$ cat src/rtl/alu_arbiter.sv
// alu_arbiter
//   Round-robin arbiter sharing one external combinational ALU between two
//   requesters. A grant latches the winner's operands. The ALU result is
//   captured one cycle later and then held as a response until the consumer
//   accepts it. op_count counts completed operations and saturates at 16'hFFFF.
//
// Ports
//   clk, rst_n              clock (rising edge), async active-low reset
//   req_valid[1:0]          per-requester request valid
//   req_a0/b0/sel0          requester 0 operands and opcode
//   req_a1/b1/sel1          requester 1 operands and opcode
//   req_ready[1:0]          per-requester accept strobe (combinational, IDLE only)
//   alu_a/alu_b/alu_sel     operands and opcode to the shared ALU (registered)
//   alu_out/alu_carry       combinational ALU result
//   rsp_valid/rsp_id        response valid and requester index
//   rsp_out/rsp_carry       captured ALU result and carry
//   rsp_ready               consumer accepts the response
//   op_count[15:0]          saturating completed-operation counter
module alu_arbiter #(
  parameter int WIDTH = 8,
  parameter int SEL_W = 4
) (
  input  logic             clk,
  input  logic             rst_n,
  input  logic [1:0]       req_valid,
  input  logic [WIDTH-1:0] req_a0,
  input  logic [WIDTH-1:0] req_b0,
  input  logic [SEL_W-1:0] req_sel0,
  input  logic [WIDTH-1:0] req_a1,
  input  logic [WIDTH-1:0] req_b1,
  input  logic [SEL_W-1:0] req_sel1,
  output logic [1:0]       req_ready,
  output logic [WIDTH-1:0] alu_a,
  output logic [WIDTH-1:0] alu_b,
  output logic [SEL_W-1:0] alu_sel,
  input  logic [WIDTH-1:0] alu_out,
  input  logic             alu_carry,
  output logic             rsp_valid,
  output logic             rsp_id,
  output logic [WIDTH-1:0] rsp_out,
  output logic             rsp_carry,
  input  logic             rsp_ready,
  output logic [15:0]      op_count
);

  typedef enum logic [1:0] {
    IDLE  = 2'd0,
    ISSUE = 2'd1,
    RESP  = 2'd2
  } state_e;

  state_e           state_q,     state_d;
  logic             rr_ptr_q,    rr_ptr_d;
  logic [WIDTH-1:0] op_a_q,      op_a_d;
  logic [WIDTH-1:0] op_b_q,      op_b_d;
  logic [SEL_W-1:0] op_sel_q,    op_sel_d;
  logic             rsp_id_q,    rsp_id_d;
  logic [WIDTH-1:0] rsp_out_q,   rsp_out_d;
  logic             rsp_carry_q, rsp_carry_d;
  logic [15:0]      op_count_q,  op_count_d;

  logic grant_en;
  logic grant_id;

  // On contention rr_ptr picks the winner; otherwise the only valid requester.
  assign grant_en = (state_q == IDLE) && (req_valid != 2'b00);
  assign grant_id = (req_valid == 2'b11) ? rr_ptr_q : req_valid[1];

  // rst_n gating keeps req_ready low while reset is held, even though the
  // state is already IDLE.
  always_comb begin
    req_ready = 2'b00;
    if (rst_n && grant_en) begin
      req_ready = grant_id ? 2'b10 : 2'b01;
    end
  end

  always_comb begin
    state_d     = state_q;
    rr_ptr_d    = rr_ptr_q;
    op_a_d      = op_a_q;
    op_b_d      = op_b_q;
    op_sel_d    = op_sel_q;
    rsp_id_d    = rsp_id_q;
    rsp_out_d   = rsp_out_q;
    rsp_carry_d = rsp_carry_q;
    op_count_d  = op_count_q;
    case (state_q)
      IDLE: begin
        if (grant_en) begin
          op_a_d   = grant_id ? req_a1   : req_a0;
          op_b_d   = grant_id ? req_b1   : req_b0;
          op_sel_d = grant_id ? req_sel1 : req_sel0;
          rsp_id_d = grant_id;
          rr_ptr_d = ~grant_id;
          state_d  = ISSUE;
        end
      end
      ISSUE: begin
        rsp_out_d   = alu_out;
        rsp_carry_d = alu_carry;
        state_d     = RESP;
      end
      RESP: begin
        if (rsp_ready) begin
          state_d = IDLE;
          if (op_count_q != 16'hFFFF) begin
            op_count_d = op_count_q + 16'd1;
          end
        end
      end
      default: state_d = IDLE;
    endcase
  end

  always_ff @(posedge clk or negedge rst_n) begin
    if (!rst_n) begin
      state_q     <= IDLE;
      rr_ptr_q    <= 1'b0;
      op_a_q      <= '0;
      op_b_q      <= '0;
      op_sel_q    <= '0;
      rsp_id_q    <= 1'b0;
      rsp_out_q   <= '0;
      rsp_carry_q <= 1'b0;
      op_count_q  <= '0;
    end else begin
      state_q     <= state_d;
      rr_ptr_q    <= rr_ptr_d;
      op_a_q      <= op_a_d;
      op_b_q      <= op_b_d;
      op_sel_q    <= op_sel_d;
      rsp_id_q    <= rsp_id_d;
      rsp_out_q   <= rsp_out_d;
      rsp_carry_q <= rsp_carry_d;
      op_count_q  <= op_count_d;
    end
  end

  assign alu_a     = op_a_q;
  assign alu_b     = op_b_q;
  assign alu_sel   = op_sel_q;
  assign rsp_valid = (state_q == RESP);
  assign rsp_id    = rsp_id_q;
  assign rsp_out   = rsp_out_q;
  assign rsp_carry = rsp_carry_q;
  assign op_count  = op_count_q;

endmodule

$ cat config.mk
export PLATFORM = asap7
export DESIGN_NAME = alu_arbiter
export DESIGN_NICKNAME = d
export VERILOG_FILES = /design/src/rtl/alu_arbiter.sv
export SDC_FILE = /design/constraint.sdc
export NUM_CORES = 1
export LEC_CHECK = 0
export BUFFER_PORTS_ARGS = -buffer_cell BUFx4_ASAP7_75t_R
export CAP_MARGIN = 20
export CORE_UTILIZATION = 37
export CORNER = WC
export DETAILED_ROUTE_END_ITERATION = 10
export PLACE_DENSITY_LB_ADDON = 0.3
export SLEW_MARGIN = 10
export SYNTH_ARGS = -nofsm -noshare
export SYNTH_HDL_FRONTEND = slang
export SYNTH_SLANG_ARGS = --single-unit
$ cat constraint.sdc
# times in ps, capacitances in fF
create_clock -name clk -period 926 [get_ports clk]
set_clock_uncertainty 15 [all_clocks]
set_input_delay 185.2 -clock clk [delete_from_list [all_inputs] [get_ports clk]]
set_output_delay 185.2 -clock clk [all_outputs]
set_load 0.5 [all_outputs]
==> flow_metrics.tcl, run 1 <==
set metrics [dict create \
    diodes 0 \
    required_ps 726 \
    drc 0 \
    yosysSeqAreaShare_pct 56.0 \
    timing.final.ws_setup_ps 262 \
    finalSetupViolations 0 \
    cp-start-kind "input pin" \
    clockBufferDepth 2 \
    hold_viol_final 0 \
    cts-resized-gates 0 \
    syn_area_um2 33.1 \
    area_growth_pct 43.4 \
    tns_ps 0 \
    final_max_slew_viol_count 0 \
    synth_cell_types 24 \
    cts_max_level 2 \
    synth-seq-cells 49 \
    vdd_drop_max_uv 1110 \
    cts_buffers 5 \
    status "complete, no violations" \
    clock_sinks 49 \
    cts_tree "built" \
    regArea_um2 18.6 \
    holdPathEnd "op_count[15]$_DFFE_PN0P_" \
    critPathSlowestCell "BUFx2" \
    firstDrtPassIters 4 \
    crit_arrival_ps 464 \
    layout_commonest_cell "BUFx4" \
    r2r_end "op_count[10]$_DFFE_PN0P_" \
    cap_violations 0 \
    path_buf_inv 4 \
    grt_pass1_wl_mm 1.17 \
    critPathLaunch "req_valid[1]" \
    min_path_cells 1 \
    dieArea_um2 131 \
    layout-drive-gt1-share_pct 43.5 \
    postCtsSetupBuffers 0 \
    antenna_left 0 \
    hp-class "reg -> reg" \
    hpwl_um 542 \
    crit_path_max_fanout 22 \
    r2r_cells 4 \
    whs_ps 70.5 \
    tightest_slew_ps 214 \
    power.density_nw_per_um2 4760 \
    grt_max_degree 52 \
    relSlewSlack_pct 33.1 \
    post-route-util_pct 55.1 \
    path_cells "BUFx4, INVx1, AO21x1, NOR3x1, BUFx2, AND2x2, BUFx4" \
    drt-initial-drc-count 82 \
    fmax_ghz 1.51 \
    grt_setup_unrepaired "no" \
    rrSetupSlack_ps 444 \
    port_buffers 102 \
    wl_per_cell_um 1.67 \
    multi_input_area_um2 11.4 \
    synth_cells 204 \
    final_cell_mix "102 x BUFx4, 53 x INVx1, 49 x DFFASRHQNx1, 49 x TIEHIx1, 20 x AO222x2" \
    fp.dieH_um 11.5 \
    cpLargestDelayFamily "buffers and inverters" \
    cts_hold_buf 0 \
    fp-row-count 34 \
    place_congestion 0.511 \
    coreArea_um2 86.3 \
    syn_area_per_cell_um2 0.162 \
    root_buffer "BUFx2" \
    criticalPathCategory "in -> out" \
    drt_wl_total_um 702 \
    path_clk_slew_ps 65 \
    period_share_pct 71.7 \
    start_util_pct 38.4 \
    grt_pass1_vias 2536 \
    nNetsFinal 406 \
    leakagePower_nw 445 \
    place_ws_ps 266 \
    total_power_mw 0.226 \
    slowest_delay_ps 69 \
    die_w_um 11.5 \
    grtUsageTotal_pct 6.74 \
    r2r_start "op_count[2]$_DFFE_PN0P_" \
    worstSetupEndpointType "output port" \
    min_from "op_count[15]$_DFFE_PN0P_" \
    via_per_inst 5.95 \
    grt_overflow 0 \
    fill_cells 489 \
    yosys_warnings 1 \
    vias 2500 \
    clock_latency_ps 83 \
    cpMostUsedCell "BUFx4" \
    ios 103 \
    finalCriticalPeriod_ps 664 \
]
-- routing by layer --
metal	track usage (%)	routed length (µm)	vias to the layer above
M1	-	-	927
M2	14.7	262	1336
M3	12.5	301	185
M4	3.34	88	52
M5	2.95	50	0
M6	0	0	0
M7	0	0	-
-- cell type report --
type                            count  area share, %
Multi-Input combinational cell     91           24.0
Timing Repair Buffer              103           22.1
Inverter                           53           4.88
Clock buffer                        7           1.29
Tie cell                           49           4.51
Tap cell                           68           4.17
Sequential cell                    49           39.1
-- metrics by stage --
step / area (µm²) / instances
after floorplan: 35.2 / 252
after global placement: 46.9 / 413
after detailed placement: 46.9 / 413
after CTS: 47.5 / 420
after global routing: 47.5 / 420
final: 47.5 / 420
-- registers in the layout, summed over array words and instances, names as in the netlist --
register   count
alu_sel        4
alu_a          8
rsp_id         1
rsp_carry      1
rr_ptr_q       1
state_q        2
rsp_out        8
alu_b          8
op_count      16
-- cells in the mapped netlist, drive strengths merged --
| cell | count | area [µm²] |
|---|---|---|
| INV | 53 | 2.32 |
| OR5 | 2 | 0.248 |
| AND5 | 1 | 0.117 |
| DFFASRHQN | 49 | 18.6 |
| NOR2 | 10 | 0.875 |
| AO21 | 13 | 1.14 |
| XNOR2 | 12 | 2.01 |
| NOR3 | 2 | 0.321 |
| AND4 | 1 | 0.102 |
| BUF | 10 | 0.802 |
| OAI21 | 2 | 0.233 |
| AND3 | 1 | 0.0875 |
| AO222 | 20 | 3.50 |
| AND2 | 5 | 0.437 |
| OR4 | 13 | 1.46 |
| OR2 | 1 | 0.0875 |
| OA211 | 1 | 0.117 |
| OR3 | 5 | 0.437 |
| AOI21 | 2 | 0.233 |
| TIEHI | 1 | 0.0437 |
-- how the worst max path moves through the flow --
stage	to	cells past startpoint
after global routing	req_ready[1]	7
after CTS	req_ready[1]	7
after floorplan	req_ready[1]	5
after global placement	req_ready[1]	7
final	req_ready[1]	7
after detailed placement	req_ready[1]	7
-- logic make-up (layout without fill, tap and decap cells) --
logic type	Yosys count	after routing	synth area share [%]
XOR/XNOR	12	12	6.07
other	1	49	0.132
AND/OR/NAND/NOR	41	41	12.6
AO/OA/AOI/OAI	38	38	15.8
buffers and inverters	63	163	9.41
flip-flops	49	49	56.0
-- power breakdown --
| group | internal (mW) | total [mW] | switching, mW |
|---|---|---|---|
| clock | 0.00800 | 0.0219 | 0.0139 |
| sequential | 0.0795 | 0.0929 | 0.0133 |
| combinational | 0.0692 | 0.111 | 0.0417 |
| total | 0.157 | 0.226 | 0.0689 |
(Power assumes the default switching activity.)
==> run 2, diff against run 1 <==
clock period = 630 ps   (was 926 ps; I/O delays follow)
==> run 2 against run 1 <==
Worst setup slack worse by 130 ps. Via count is 1.3% higher. Hold slack worse by 40 ps. Routed wire length is 3.3% higher. Cell count is 0.48% higher. Combinational power is 48% higher. Clock power is 58% higher. Die area stayed put. Global-route usage is 0.13 points higher. Flip-flop and latch count stayed put. Highest routed layer unchanged.
==> flow_metrics.tcl, run 2 (synthesis results as in run 1) <==
set metrics [dict create \
    final_cells 422 \
    finalSetupViolations 0 \
    dp_cells 414 \
    cts_max_level 2 \
    port_buffers 102 \
    leakagePower_nw 447 \
    drt_wl_total_um 725 \
    slowest_delay_ps 128 \
    required_ps 489 \
    postCtsSetupBuffers 0 \
    nNetsFinal 407 \
    clock_latency_ps 86 \
    cts_hold_buf 0 \
    tns_ps 0 \
    switchingPower_mw 0.104 \
    period_share_pct 79.6 \
    cpLargestDelayFamily "flip-flops" \
    fp.dieH_um 11.5 \
    final_cell_mix "102 x BUFx4, 53 x INVx1, 49 x DFFASRHQNx1, 49 x TIEHIx1, 20 x AO222x2" \
    sequentialPowerShare_pct 40.7 \
    start_util_pct 38.4 \
    die_w_um 11.5 \
    layout_commonest_cell "BUFx4" \
    ios 103 \
    r2r_cells 4 \
    wl_per_cell_um 1.72 \
    path_buf_inv 1 \
    coreArea_um2 86.3 \
    path_clk_slew_ps 68 \
    crit_arrival_ps 361 \
    firstDrtPassIters 3 \
    tightest_slew_ps 225 \
    hpwl_um 559 \
    largest_reg_flops 16 \
    root_buffer "BUFx2" \
    finalInstanceArea_um2 47.7 \
    dieArea_um2 131 \
    dpl_cell_area_um2 47.0 \
    place_congestion 0.506 \
    total_power_mw 0.335 \
    drt-initial-drc-count 75 \
    pwr-share-comb_pct 49.0 \
    whs_ps 31.0 \
    hold_viol_final 0 \
    finalCriticalPeriod_ps 502 \
    power.share.clock_pct 10.3 \
    antenna_left 0 \
    relSlewSlack_pct 29.7 \
    clock_sinks 49 \
    final_max_slew_viol_count 0 \
    hp-class "in -> async" \
    cp-start-kind "register" \
    switching_share_pct 31.0 \
    timing.final.ws_setup_ps 128 \
    via_per_inst 6.00 \
    criticalPathCategory "reg -> out" \
    fmax_ghz 1.99 \
    worstSetupEndpointType "output port" \
    grt_pass1_wl_mm 1.18 \
    post-route-util_pct 55.3 \
    diodes 0 \
    crit_path_max_fanout 5 \
    area_growth_pct 43.8 \
    cts_tree "built" \
    cts_buffers 5 \
    grt_pass1_vias 2467 \
    vdd_drop_max_uv 1650 \
    grt_overflow 0 \
    path_cells "OA211x2, AND3x1, BUFx4" \
    path_depth 3 \
    critPathSlowestCell "DFFASRHQNx1" \
    cap_violations 0 \
    vias 2532 \
    p_int_mw 0.231 \
    place_ws_ps 158 \
    drc 0 \
    grt_max_degree 32 \
    clockBufferDepth 2 \
    status "complete, no violations" \
    power.density_nw_per_um2 7030 \
    grt_setup_unrepaired "no" \
    grtUsageTotal_pct 6.87 \
    fp-row-count 34 \
    layout-drive-gt1-share_pct 43.8 \
    cts-resized-gates 0 \
]
==> run 2: changes by cell type in the layout (fill, tap and decap cells not counted) <==
cell / previous run / this run
BUFx2: 7 / 8
INVx3: 0 / 1
==> run 2: final timing paths <==
kind,start,to,slack [ps]
hold reg to reg,op_count[15]$_DFFE_PN0P_,op_count[15]$_DFFE_PN0P_,70
setup / recovery,state_q[1]$_DFFE_PN0P_,req_ready[0],128
max in group asynchronous,rst_n,rsp_out[7]$_DFFE_PN0P_,416
hold / removal,rst_n,rsp_carry$_DFFE_PN0P_,31
min in group clk,alu_carry,rsp_carry$_DFFE_PN0P_,58
setup reg to reg,op_count[1]$_DFFE_PN0P_,op_count[10]$_DFFE_PN0P_,152
==> run 2: layout make-up <==
type                       count  area [µm²]
inverter                      53        2.32
multi-input combinational     91        11.4
tap                           68        1.98
clock inverter                 1      0.0729
fill                         472        38.6
sequential                    49        18.6
clock buffer                   7       0.612
timing repair buffer         104        10.6
tie                           49        2.14
==> run 2: power by group through the flow <==
stage | Combinational [mW] | Sequential, mW | Clock (mW)
finish | 0.164 | 0.136 | 0.0345
global route | 0.174 | 0.139 | 0.0372
CTS | 0.167 | 0.136 | 0.0355
detailed placement | 0.166 | 0.139 | 0
global placement | 0.165 | 0.138 | 0
floorplan | 0.0986 | 0.136 | 0
==> run 2: metal layers <==
metal | GRT usage, % | wire (µm)
M3 | 12.3 | 313
M4 | 2.74 | 79
M7 | 0 | 0
M2 | 15.8 | 279
M5 | 3.26 | 52
M6 | 0 | 0
==> run 2: worst reg2reg max path, stage by stage (launching register included) <==
cell         delay (ps)
DFFASRHQNx1         129
OR4x1                72
OR4x1               103
OR5x2                96
XNOR2x2              46
